### src/rtl/cpu_types_pkg.sv
// Shared CPU type definitions: ALU operation encoding used by the ALU and its harness.
package cpu_types_pkg;

  typedef enum logic [3:0] {
    ALU_SLL  = 4'h0,
    ALU_SRL  = 4'h1,
    ALU_SRA  = 4'h2,
    ALU_ADD  = 4'h3,
    ALU_SUB  = 4'h4,
    ALU_AND  = 4'h5,
    ALU_OR   = 4'h6,
    ALU_XOR  = 4'h7,
    ALU_NOR  = 4'h8,
    ALU_SLT  = 4'h9,
    ALU_SLTU = 4'hA
  } aluop_t;

endpackage

### src/rtl/fpga_io_pkg.sv
// FPGA board I/O types: loader FSM states and debounce defaults.
package fpga_io_pkg;

  typedef enum logic [1:0] {
    LOAD_A  = 2'd0,
    LOAD_B  = 2'd1,
    LOAD_OP = 2'd2,
    SHOW    = 2'd3
  } loader_state_t;

  // 10 ms at 50 MHz
  localparam int DEBOUNCE_DEFAULT = 500000;

  // Sign-extend the 17-bit switch field (bit 16 = sign) to a 32-bit operand.
  function automatic logic [31:0] sext_operand(input logic [16:0] sw);
    return {{16{sw[16]}}, sw[15:0]};
  endfunction

endpackage

### src/rtl/button_debounce.sv
// Active-low push-button conditioner: 2-flop synchroniser, stability counter,
// and a one-cycle pulse on the debounced released->pressed transition.
// level is the debounced button level in the raw polarity (1 = released).
module button_debounce #(
  parameter int DEBOUNCE_CYCLES = 500000,
  parameter int CNT_W           = 20
) (
  input  logic CLK,
  input  logic nRST,
  input  logic raw_n,
  output logic level,
  output logic press_pulse
);

  logic             sync1_r;
  logic             sync2_r;
  logic             level_r;
  logic             pulse_r;
  logic [CNT_W-1:0] cnt_r;

  localparam logic [CNT_W-1:0] CNT_LAST = CNT_W'(DEBOUNCE_CYCLES - 1);

  // Two-flop synchroniser; resets to the released level so reset never looks like a press.
  always_ff @(posedge CLK or negedge nRST) begin
    if (!nRST) begin
      sync1_r <= 1'b1;
      sync2_r <= 1'b1;
    end else begin
      sync1_r <= raw_n;
      sync2_r <= sync1_r;
    end
  end

  // Stability counter: the debounced level follows only after DEBOUNCE_CYCLES consecutive mismatches.
  always_ff @(posedge CLK or negedge nRST) begin
    if (!nRST) begin
      cnt_r   <= '0;
      level_r <= 1'b1;
      pulse_r <= 1'b0;
    end else if (sync2_r == level_r) begin
      cnt_r   <= '0;
      pulse_r <= 1'b0;
    end else if (cnt_r == CNT_LAST) begin
      cnt_r   <= '0;
      level_r <= sync2_r;
      pulse_r <= ~sync2_r;  // only the move to pressed (0) produces a pulse
    end else begin
      cnt_r   <= cnt_r + {{(CNT_W-1){1'b0}}, 1'b1};
      pulse_r <= 1'b0;
    end
  end

  assign level       = level_r;
  assign press_pulse = pulse_r;

endmodule

### src/rtl/alu_input_sequencer.sv
// Press-driven loader for the ALU harness: each debounced load press captures
// A, then B, then the opcode, then shows the result; clr returns to LOAD_A.
module alu_input_sequencer
  import fpga_io_pkg::*;
  import cpu_types_pkg::*;
#(
  parameter int DEBOUNCE_CYCLES = DEBOUNCE_DEFAULT,
  parameter int CNT_W           = 20
) (
  input  logic        CLK,
  input  logic        nRST,
  input  logic [16:0] sw_data,
  input  logic        load_n,
  input  logic        clr_n,
  output logic [31:0] portA,
  output logic [31:0] portB,
  output aluop_t      aluop,
  output logic [1:0]  state_o,
  output logic        out_valid
);

  loader_state_t state_r, state_next;
  logic [31:0]   port_a_r, port_a_next;
  logic [31:0]   port_b_r, port_b_next;
  aluop_t        aluop_r, aluop_next;
  logic          out_valid_r;
  logic          load_pulse, clr_pulse;
  logic          load_level, clr_level;
  logic          unused_levels;

  button_debounce #(.DEBOUNCE_CYCLES(DEBOUNCE_CYCLES), .CNT_W(CNT_W)) u_load_db (
    .CLK(CLK), .nRST(nRST), .raw_n(load_n), .level(load_level), .press_pulse(load_pulse)
  );

  button_debounce #(.DEBOUNCE_CYCLES(DEBOUNCE_CYCLES), .CNT_W(CNT_W)) u_clr_db (
    .CLK(CLK), .nRST(nRST), .raw_n(clr_n), .level(clr_level), .press_pulse(clr_pulse)
  );

  // Debounced levels are not needed here; only the press pulses drive the FSM.
  assign unused_levels = load_level ^ clr_level;

  // State and operand registers; out_valid trails the SHOW state by one cycle.
  always_ff @(posedge CLK or negedge nRST) begin
    if (!nRST) begin
      state_r     <= LOAD_A;
      port_a_r    <= 32'h0000_0000;
      port_b_r    <= 32'h0000_0000;
      aluop_r     <= aluop_t'(4'h0);
      out_valid_r <= 1'b0;
    end else begin
      state_r     <= state_next;
      port_a_r    <= port_a_next;
      port_b_r    <= port_b_next;
      aluop_r     <= aluop_next;
      out_valid_r <= (state_r == SHOW);
    end
  end

  // Next-state and capture logic; clear has priority over load.
  always_comb begin
    state_next  = state_r;
    port_a_next = port_a_r;
    port_b_next = port_b_r;
    aluop_next  = aluop_r;
    if (clr_pulse) begin
      state_next  = LOAD_A;
      port_a_next = 32'h0000_0000;
      port_b_next = 32'h0000_0000;
      aluop_next  = aluop_t'(4'h0);
    end else if (load_pulse) begin
      case (state_r)
        LOAD_A: begin
          port_a_next = sext_operand(sw_data);
          state_next  = LOAD_B;
        end
        LOAD_B: begin
          port_b_next = sext_operand(sw_data);
          state_next  = LOAD_OP;
        end
        LOAD_OP: begin
          aluop_next = aluop_t'(sw_data[3:0]);
          state_next = SHOW;
        end
        SHOW: begin
          state_next = LOAD_A;
        end
        default: begin
          state_next = LOAD_A;
        end
      endcase
    end else begin
      state_next = state_r;
    end
  end

  assign portA     = port_a_r;
  assign portB     = port_b_r;
  assign aluop     = aluop_r;
  assign state_o   = state_r;
  assign out_valid = out_valid_r;

endmodule

### config.mk
export PLATFORM = ihp-sg13g2
export DESIGN_NAME = alu_input_sequencer
export DESIGN_NICKNAME = d
export VERILOG_FILES = /design/src/rtl/cpu_types_pkg.sv /design/src/rtl/fpga_io_pkg.sv /design/src/rtl/button_debounce.sv /design/src/rtl/alu_input_sequencer.sv
export SDC_FILE = /design/constraint.sdc
export NUM_CORES = 1
export LEC_CHECK = 0
export BUFFER_PORTS_ARGS = -buffer_cell sg13g2_buf_2
export CAP_MARGIN = 30
export CORE_MARGIN = 20
export CORE_UTILIZATION = 45
export CTS_CLUSTER_SIZE = 7
export DETAILED_ROUTE_END_ITERATION = 6
export GPL_TIMING_DRIVEN = 1
export PLACE_DENSITY = 0.81
export SYNTH_ARGS = -nofsm -noshare
export SYNTH_HDL_FRONTEND = slang
export SYNTH_SLANG_ARGS = --single-unit
### constraint.sdc
create_clock -name CLK -period 3.46 [get_ports CLK]
set_clock_uncertainty 0.1 [all_clocks]
set_input_delay 0.173 -clock CLK [delete_from_list [all_inputs] [get_ports CLK]]
set_output_delay 0.173 -clock CLK [all_outputs]
set_load 0.1 [all_outputs]
== Word level (Yosys, flattened, before mapping) ==
Index checks and enable logic that the tools add are counted.
Storage, ports and cells
  input bits: 21
  register bits after elaboration: 119
  output and inout bits: 71
  word-level logic and storage cells: 58
Cells by class
  reduce and logical (&&, ||, !) cells: 10
  add/sub/neg operators: 2
  bitwise gates (word level): 4
  equality and inequality tests: 7
  muxes and demuxes: 20
Operators with widths (number)
  $mux W32: 6
  $mux W20: 4
  $add A20 B1 Y20 const B: 2
  $eq A20 B19 Y1 const B: 2
  $mux W4: 3
  $reduce_and A2 Y1: 5
  $pmux W2 S4: 1
  $reduce_bool A2 Y1: 4
  $eq A2 B2 Y1 const B: 2
  $mux W1: 4
  $mux W2: 2
  $not A1 Y1: 4
  $eq A1 B1 Y1: 2
  $eq A2 B1 Y1 const B: 1
  $logic_not A2 Y1: 1

== Logic depth before layout (Yosys ltp) ==
Gate-level depths: netlist (run 1).
  depth after elaboration: 4
  depth in mapped cells: 7
  depth with buffers taken out: 4

== Hierarchy ==
A second synthesis (run 1) with hierarchy kept.
Unflattened totals
  cell total of the unflattened synthesis: 412
  area, all modules: 7870.9 um^2
Modules (own cells, without submodules)
  button_debounce: seq. area each 1175.7 um^2, cells each 114, area each 2106.5 um^2, instances 2
  alu_input_sequencer: seq. area each 2008.5 um^2, cells each 184, area each 3657.8 um^2, instances 1

== Worst setup path before layout (run 1) ==
No wires, ideal clock.
  kind: register to register
  start point: register state_r[1] (netlist: state_o[1])
  end point: register port_b_r[10] (netlist: portB[10])
  setup time: 0.126 ns
  path buffers: 3
  clock period less this slack: 1.472 ns
  setup slack: 1.988 ns
  cell stages (with the launch flop): 8
  arrival: 1.246 ns
  path through: dfrbpq_1 > buf_1 > inv_1 > nand3_1 > buf_1 > buf_1 > nand2_1 > a21oi_1
On the way
  word-level cells in the longest chain between the ends: 3
Ends and longest elaborated chain
  start: declaration: line alu_input_sequencer.sv:22  | loader_state_t state_r, state_next;
  start signal: assignment: line alu_input_sequencer.sv:51  | state_r <= state_next;
  $eq A2 B1 Y1: line alu_input_sequencer.sv:71  | case (state_r)
  $reduce_bool A2 Y1 (no line)
  $reduce_and A2 Y1 (no line)
  end signal: assignment: line alu_input_sequencer.sv:53  | port_b_r <= port_b_next;
  end: declaration: line alu_input_sequencer.sv:24  | logic [31:0] port_b_r, port_b_next;
Every way passes these cells.
A chain may end at the register's enable or synchronous reset.

== Worst setup path after layout (run 1) ==
  start point: register u_clr_db.cnt_r[0]
  end point: register u_clr_db.cnt_r[16]
On the way
  word-level cells in the longest chain between the ends: 3
  elaborated cells between the ends (all ways): 4
Ends and longest elaborated chain
  start: declaration: line button_debounce.sv:19  | logic [CNT_W-1:0] cnt_r;
  start signal: assignment: line button_debounce.sv:48  | cnt_r <= cnt_r + {{(CNT_W-1){1'b0}}, 1'b1};
  $add A20 B1 Y20 / $eq A20 B19 Y1 (equally long branches): line button_debounce.sv:48, button_debounce.sv:43
  $mux W20 (*): line button_debounce.sv:43  | end else if (cnt_r == CNT_LAST) begin
  $mux W20 (*): line button_debounce.sv:40  | end else if (sync2_r == level_r) begin
Every way passes the cells marked *; elsewhere a longest branch is shown, timed or not.

==> flow_metrics.env, run 1 <==
export IMPL_place_congestion=0.610
export IMPL_leakagePower_uw=0.508
export IMPL_period_minus_slack_ns=1.64
export IMPL_port_buffers=91
export IMPL_root_buffer="buf_4"
export IMPL_wl_metal3_mm=6.59
export IMPL_wirelength_mm=14.2
export IMPL_worst_hold_path_num_cells=0
export IMPL_io_pins=92
export IMPL_post_drt_wl_per_cell_um=25.5
export IMPL_cts_clk_slew_worst_paths_ns=0.03
export IMPL_synthMostInstantiatedCell="dfrbpq_1"
export IMPL_vias=3492
export IMPL_grt_pass1_wl_mm=22.2
export IMPL_cts_setup_buffers=0
export IMPL_cts_tree="done"
export IMPL_syn_nets=456
export IMPL_track_usage_pct=6.72
export IMPL_synth_area_leaders="dfrbpq_1 58%, nand2_1 6.3%, buf_1 4.5%, o21ai_1 3.8%, a21oi_1 3.4%"
export IMPL_hold_class="reg -> reg"
export IMPL_multiInputGateArea_um2=2750
export IMPL_rows=33
export IMPL_critPathKind="reg -> reg"
export IMPL_clkPwrFrac_pct=30.4
export IMPL_layout_cells_non_filler=558
export IMPL_max_freq_mhz=611
export IMPL_worstPathArrival_ns=1.72
export IMPL_first_pass_iters=4
export IMPL_ys_seq_elements=89
export IMPL_wl_metal4_um=516
export IMPL_synth_cell_types=27
export IMPL_die_width_um=169
export IMPL_postSynthAreaPerCell_um2=17.3
export IMPL_start_util_pct=46.9
export IMPL_fin_crit_sh_pct=47.3
export IMPL_ys_top_cells_by_count="89 x dfrbpq_1, 66 x nand2_1, 47 x buf_1"
export IMPL_slew_headroom_pct=86.5
export IMPL_register_area_um2=4360
export IMPL_power_share_sequential_pct=66.9
export IMPL_fillCellCount=802
export IMPL_coreArea_um2=16100
export IMPL_tap_cells=0
export IMPL_ant_nets=0
export IMPL_vdd_ir_drop_max_uv=3320
export IMPL_die_h_um=169
export IMPL_cts_sinks=89
export IMPL_layout_drive_gt1_share_pct=19.5
export IMPL_r2r_cells=5
export IMPL_worstMarginPinSlew_ns=0.338
export IMPL_cp_max_fo=7
export IMPL_wl_metal2_mm=7.11
export IMPL_cp_end_kind="flop"
export IMPL_final_nets=574
export IMPL_dp_hpwl_mm=10.6
export IMPL_max_cap_violations=0
export IMPL_ff2ff_setup_slack_ns=1.82
export IMPL_drv_fanout=1
export IMPL_cts_buffers=17
export IMPL_ys_warn_count=1
export IMPL_violations="fanout limit"
export IMPL_antenna_found_initial=0
export IMPL_dp_cells=514
export IMPL_slew_viol_final=0
export IMPL_grt_max_degree=17
export IMPL_netlist_area_um2=7550
export IMPL_status="finished, violations left"
export IMPL_critical_path_startpoint_type="flop"
export IMPL_die_area_um2=28700
export IMPL_clk_latency_ns=0.33
export IMPL_combPwrFrac_pct=2.7
export IMPL_cts_max_level=4
export IMPL_clock_path_buffers=2
export IMPL_ys_seq_area_share_pct=57.8
export IMPL_syn2layout_area_growth_pct=19.7
export IMPL_syn_inst=435
export IMPL_power_switching_uw=288
export IMPL_hold_viol=0
export IMPL_vias_per_cell=6.26
export IMPL_ys_flop_type="dfrbpq_1"
export IMPL_setup_viol=0
export IMPL_tns_ns=0
export IMPL_internal_power_uw=1710
export IMPL_post_route_drc_count=0
export IMPL_p_sw_share_pct=14.4
export IMPL_powerDensity_nw_per_um2=222
export IMPL_yosys_area_top_type_share_pct=57.8
export IMPL_grt_pass1_vias=3333
export IMPL_first_iter_violations=161
export IMPL_rsz0062_at_grt="no"
export IMPL_worstPathRequired_ns=3.54
export IMPL_n_antenna_cell=0
export IMPL_overflow=0
export IMPL_synth_area_leader_cell="dfrbpq_1"
## through the flow
step           utilization [%]  hold slack [ns]  power, µW  cell area (µm²)  worst slack (ns)
2_1_floorplan                -           0.0836       1360             7550              1.99
3_3_place_gp              51.4           0.0845       1390             8280              1.95
3_5_place_dp              51.4           0.0856       1390             8280              1.86
4_1_cts                   56.1           0.0954       2010             9030              1.84
5_1_grt                   56.1           0.0982       2060             9030              1.74
6_report                  56.1           0.0911       2000             9030              1.82
## layout by cell type (no fill, tap or decap), drive strengths merged
cell         instances
nand2               66
and3                 1
mux2                 2
or3                 14
nor4                 9
xor2                 9
inv                 20
o21ai               32
or2                  2
nand3               18
dlygate4sd3         20
a221oi              10
nand3b               1
nor2                26
nor3                 5
and4                 4
a21oi               28
xnor2               15
or4                  4
and2                 3
nor2b                2
buf                145
dfrbpq              89
nand2b              23
nand4               10
## timing repair
| action | CTS | global route |
|---|---|---|
| gates resized for setup | 0 | 0 |
| hold endpoints to repair | 43 | 0 |
| hold buffers | 20 | 0 |
## kinds of logic (layout without fill, tap and decap cells)
family	after synthesis	after routing	synth area share, %
buffers and inverters	62	185	5.77
DFF	89	89	57.8
muxes	2	2	0.481
AOI/OAI and AO/OA	70	70	9.14
and+or+nand+nor	188	188	22.2
xor gates and xnor gates	24	24	4.62
## final cells by class
cell class	count	area share [%]
Clock buffer	17	4.34
Clock inverter	7	0.422
Inverter	13	0.783
Multi-Input combinational cell	284	30.5
Sequential cell	89	48.3
Timing Repair Buffer	148	15.7
## flip-flops by register name (all words and copies together) (netlist names), 2 cells and up
name / flops
portB: 17
state_o: 2
u_load_db.cnt_r: 20
u_clr_db.cnt_r: 20
aluop: 4
portA: 17
## path summary, 6_finish.rpt
check                                   from                  to
min                        u_load_db.sync1_r   u_load_db.sync2_r
max                        u_clr_db.cnt_r[0]  u_clr_db.cnt_r[16]
min reg2reg                u_load_db.sync1_r   u_load_db.sync2_r
max in group asynchronous               nRST  u_clr_db.cnt_r[11]
min in group asynchronous               nRST  u_load_db.cnt_r[2]
max reg2reg                u_clr_db.cnt_r[0]  u_clr_db.cnt_r[16]
## power by group through the flow
stage	Sequential [µW]	Clock (µW)	Combinational (µW)
final	1340	609	53.8
after global routing	1340	659	58.9
after CTS	1340	622	54.0
after detailed placement	1350	0	39.8
after global placement	1350	0	38.7
after floorplan	1350	0	11.7
## routing by layer
| metal | vias up | part of all wire (%) | global-route usage [%] |
|---|---|---|---|
| Metal1 | 1773 | - | - |
| Metal2 | 1623 | 50 | 17.1 |
| Metal4 | 2 | 3.6 | 0.177 |
| Metal3 | 94 | 46 | 10.4 |
| Metal5 | - | 0.12 | 0 |
## critical path, cell delays in order, from the launching register on
cell	delay [ns]
dfrbpq_1	0.24
nand4_1	0.34
or4_1	0.33
buf_1	0.16
or3_2	0.20
a221oi_1	0.13
Note: power is estimated with default switching activity, not from simulation.
==> run 2, diff against run 1 <==
--- a/config.mk
+++ b/config.mk
@@ -5,6 +5,7 @@
 export SDC_FILE = /design/constraint.sdc
 export NUM_CORES = 1
 export LEC_CHECK = 0
+export ABC_AREA = 1
 export BUFFER_PORTS_ARGS = -buffer_cell sg13g2_buf_2
 export CAP_MARGIN = 30
 export CORE_MARGIN = 20
@@ -12,7 +13,7 @@
 export CTS_CLUSTER_SIZE = 7
 export DETAILED_ROUTE_END_ITERATION = 6
 export GPL_TIMING_DRIVEN = 1
-export PLACE_DENSITY = 0.81
+export PLACE_DENSITY = 0.84
 export SYNTH_ARGS = -nofsm -noshare
 export SYNTH_HDL_FRONTEND = slang
 export SYNTH_SLANG_ARGS = --single-unit
==> constraint.sdc (replaced) <==
create_clock -name CLK -period 1.4 [get_ports CLK]
set_clock_uncertainty 0.1 [all_clocks]
set_input_delay 0.07 -clock CLK [delete_from_list [all_inputs] [get_ports CLK]]
set_output_delay 0.07 -clock CLK [all_outputs]
set_load 0.1 [all_outputs]
==> flow_metrics.env, run 2 <==
export IMPL_rows=32
export IMPL_layout_drive_gt1_share_pct=24.1
export IMPL_finalInstanceArea_um2=9260
export IMPL_critPathKind="reg -> reg"
export IMPL_post_dp_cell_area_um2=8270
export IMPL_vias_per_cell=5.61
export IMPL_max_cap_violations=0
export IMPL_netlist_area_um2=7190
export IMPL_post_route_drc_count=0
export IMPL_grt_max_degree=17
export IMPL_hold_class="reg -> reg"
export IMPL_cp_end_kind="flop"
export IMPL_cts_tree="done"
export IMPL_first_pass_iters=4
export IMPL_layout_commonest_cell="buf_2"
export IMPL_worst_slack_ns=-0.247
export IMPL_cts_clk_slew_worst_paths_ns=0.04
export IMPL_cts_buffers=17
export IMPL_syn_nets=447
export IMPL_crit_chain="nand2_2, nor2b_2, nand2_2, nor2b_2, nand3_1, nor2_2, nand2_2, nor2b_2, nand4_1, buf_2, nor3_2, nand2_2, nor3_2, buf_1, nor3_1"
export IMPL_fillCellCount=742
export IMPL_synth_area_leaders="dfrbpq_1 61%, inv_1 5.3%, nor2_1 4.8%, nor3_1 4.7%, nand3_1 4.4%"
export IMPL_crit_family="simple AND/OR/NAND/NOR gates"
export IMPL_yosys_area_top_type_share_pct=60.6
export IMPL_wl_metal3_mm=6.26
export IMPL_synth_area_leader_cell="dfrbpq_1"
export IMPL_vias=3464
export IMPL_postSynthAreaPerCell_um2=16.9
export IMPL_mostFrequentLayoutCells="98 x buf_2, 91 x buf_1, 86 x dfrbpq_1"
export IMPL_tap_cells=0
export IMPL_syn2layout_area_growth_pct=28.7
export IMPL_ys_seq_elements=89
export IMPL_overflow=0
export IMPL_wl_metal4_um=557
export IMPL_syn_inst=426
export IMPL_antenna_found_initial=0
export IMPL_coreArea_um2=15300
export IMPL_powerDensity_nw_per_um2=550
export IMPL_synth_compound_area_share_pct=4.67
export IMPL_wirelength_mm=14.6
export IMPL_worstMarginPinSlew_ns=0.248
export IMPL_slew_headroom_pct=90.1
export IMPL_root_buffer="buf_4"
export IMPL_ys_warn_count=1
export IMPL_ys_flop_type="dfrbpq_1"
export IMPL_period_minus_slack_ns=1.65
export IMPL_ant_nets=0
export IMPL_ys_top_cells_by_count="89 x dfrbpq_1, 70 x inv_1, 48 x nor2_1"
export IMPL_place_congestion=0.649
export IMPL_port_buffers=91
export IMPL_drv_fanout=1
export IMPL_rsz0062_at_grt="yes"
export IMPL_grt_pass1_wl_mm=22.8
export IMPL_synthMuxAreaShare_pct=3.03
export IMPL_die_width_um=166
export IMPL_clk_latency_ns=0.34
export IMPL_synthMostInstantiatedCell="dfrbpq_1"
export IMPL_violations="fanout limit, setup timing"
export IMPL_largest_registers="u_clr_db.cnt_r x20, u_load_db.cnt_r x20"
export IMPL_synthSimpleGateAreaFrac_pct=21.8
export IMPL_hold_viol=0
export IMPL_start_util_pct=47.1
export IMPL_vdd_ir_drop_max_uv=8520
export IMPL_cts_sinks=89
export IMPL_post_drt_wl_per_cell_um=23.7
export IMPL_cpMostUsedCell="nand2_2"
export IMPL_n_antenna_cell=0
export IMPL_first_iter_violations=167
export IMPL_crit_slowest_cell="dfrbpq_2"
export IMPL_status="finished, violations left"
export IMPL_timing_hold_ws_ns=0.0938
export IMPL_dp_hpwl_mm=10.3
export IMPL_max_freq_mhz=607
export IMPL_wl_metal2_mm=7.81
export IMPL_track_usage_pct=7.09
export IMPL_setup_viol=14
export IMPL_cts_max_level=4
export IMPL_worstPathRequired_ns=1.52
export IMPL_grt_pass1_vias=3433
export IMPL_ys_seq_area_share_pct=60.6
export IMPL_clock_path_buffers=2
export IMPL_die_area_um2=27700
export IMPL_fin_crit_sh_pct=118
export IMPL_slew_viol_final=0
export IMPL_io_pins=92
export IMPL_cp_max_fo=3
export IMPL_path_buf_inv=2
export IMPL_cp_slowest_stage_delay_ns=0.19
export IMPL_synth_cell_types=22
export IMPL_critical_path_startpoint_type="flop"
export IMPL_final_nets=626
export IMPL_synth_xor_area_share_pct=0.404
export IMPL_worstPathArrival_ns=1.77
export IMPL_leakagePower_uw=0.441
export IMPL_synth_comb_area_leader="simple AND/OR/NAND/NOR gates"
export IMPL_die_h_um=166
run 2: cell types whose count changed in the layout (fill, tap and decap cells not counted), sizes merged, moves of 15 or more:
cell / change
nand3: +17
xnor2: -15
a21oi: -24
buf: +61
nor2: +24
nand2: -42
nand2b: -22
inv: +57
nor3: +38
run 2: power breakdown:
part / internal (µW) / switching, µW
combinational: 66.7 / 73.4
sequential: 3340 / 5.83
clock: 940 / 665
total: 4350 / 744
run 2: cells by family after synthesis:
kind of cell	after synthesis
xor+xnor	2
compound gates	37
buf+inv	111
flops	89
simple gates	175
mux	12
run 2: timing repair:
item,in CTS,in global routing
hold endpoints to repair,41,0
hold buffers,20,0
endpoints found under the setup margin,14,18
setup buffers,16,7
pin swaps,7,6
gates resized for setup,7,9
run 2: per-layer routing:
layer   global-route usage, %  part of all wire [%]  vias to the layer above
Metal1                      -                     -                     1793
Metal3                   10.7                    43                       99
Metal5                      0                     0                        -
Metal4                  0.129                   3.8                        0
Metal2                   18.5                    53                     1572
run 2: metrics by stage:
| step | std cells | TNS [ns] | util (%) | setup slack, ns | total power (µW) |
|---|---|---|---|---|---|
| detailed placement | 550 | -1.81 | 54.2 | -0.218 | 3480 |
| floorplan | 426 | -1.69 | - | -0.246 | 3410 |
| global route | 618 | -4.30 | 60.6 | -0.386 | 5210 |
| CTS | 617 | -2.14 | 60.3 | -0.199 | 5110 |
| global placement | 550 | -0.802 | 54.2 | -0.119 | 3480 |
| finish | 618 | -2.28 | 60.6 | -0.247 | 5090 |
run 2: final timing paths:
kind	end	depth (start not counted)	slack, ns	start
max in group asynchronous	portA[5]	4	0.49	nRST
min in group asynchronous	u_clr_db.level	2	0.23	nRST
worst min register to register	u_load_db.sync2_r	0	0.09	u_load_db.sync1_r
worst min-delay path	u_load_db.sync2_r	0	0.09	u_load_db.sync1_r
worst max-delay path	u_clr_db.cnt_r[17]	15	-0.25	u_clr_db.cnt_r[0]
worst max register to register	u_clr_db.cnt_r[17]	15	-0.25	u_clr_db.cnt_r[0]
run 2: worst reg2reg max path, delay by kind of cell, from the launching register on:
kind,cells,stage delay [ns]
buffers and inverters,2,0.22
and+or+nand+nor,13,1.03
DFF,1,0.19
run 2: final cells by class:
class / instances / area (µm²) / area share [%]
repair buffers: 201 / 1820 / 19.6
clock inverters: 7 / 38.1 / 0.412
multi-input cells: 226 / 2200 / 23.7
flip-flops and latches: 89 / 4370 / 47.2
inverters: 70 / 386 / 4.18
clock buffers: 25 / 450 / 4.86
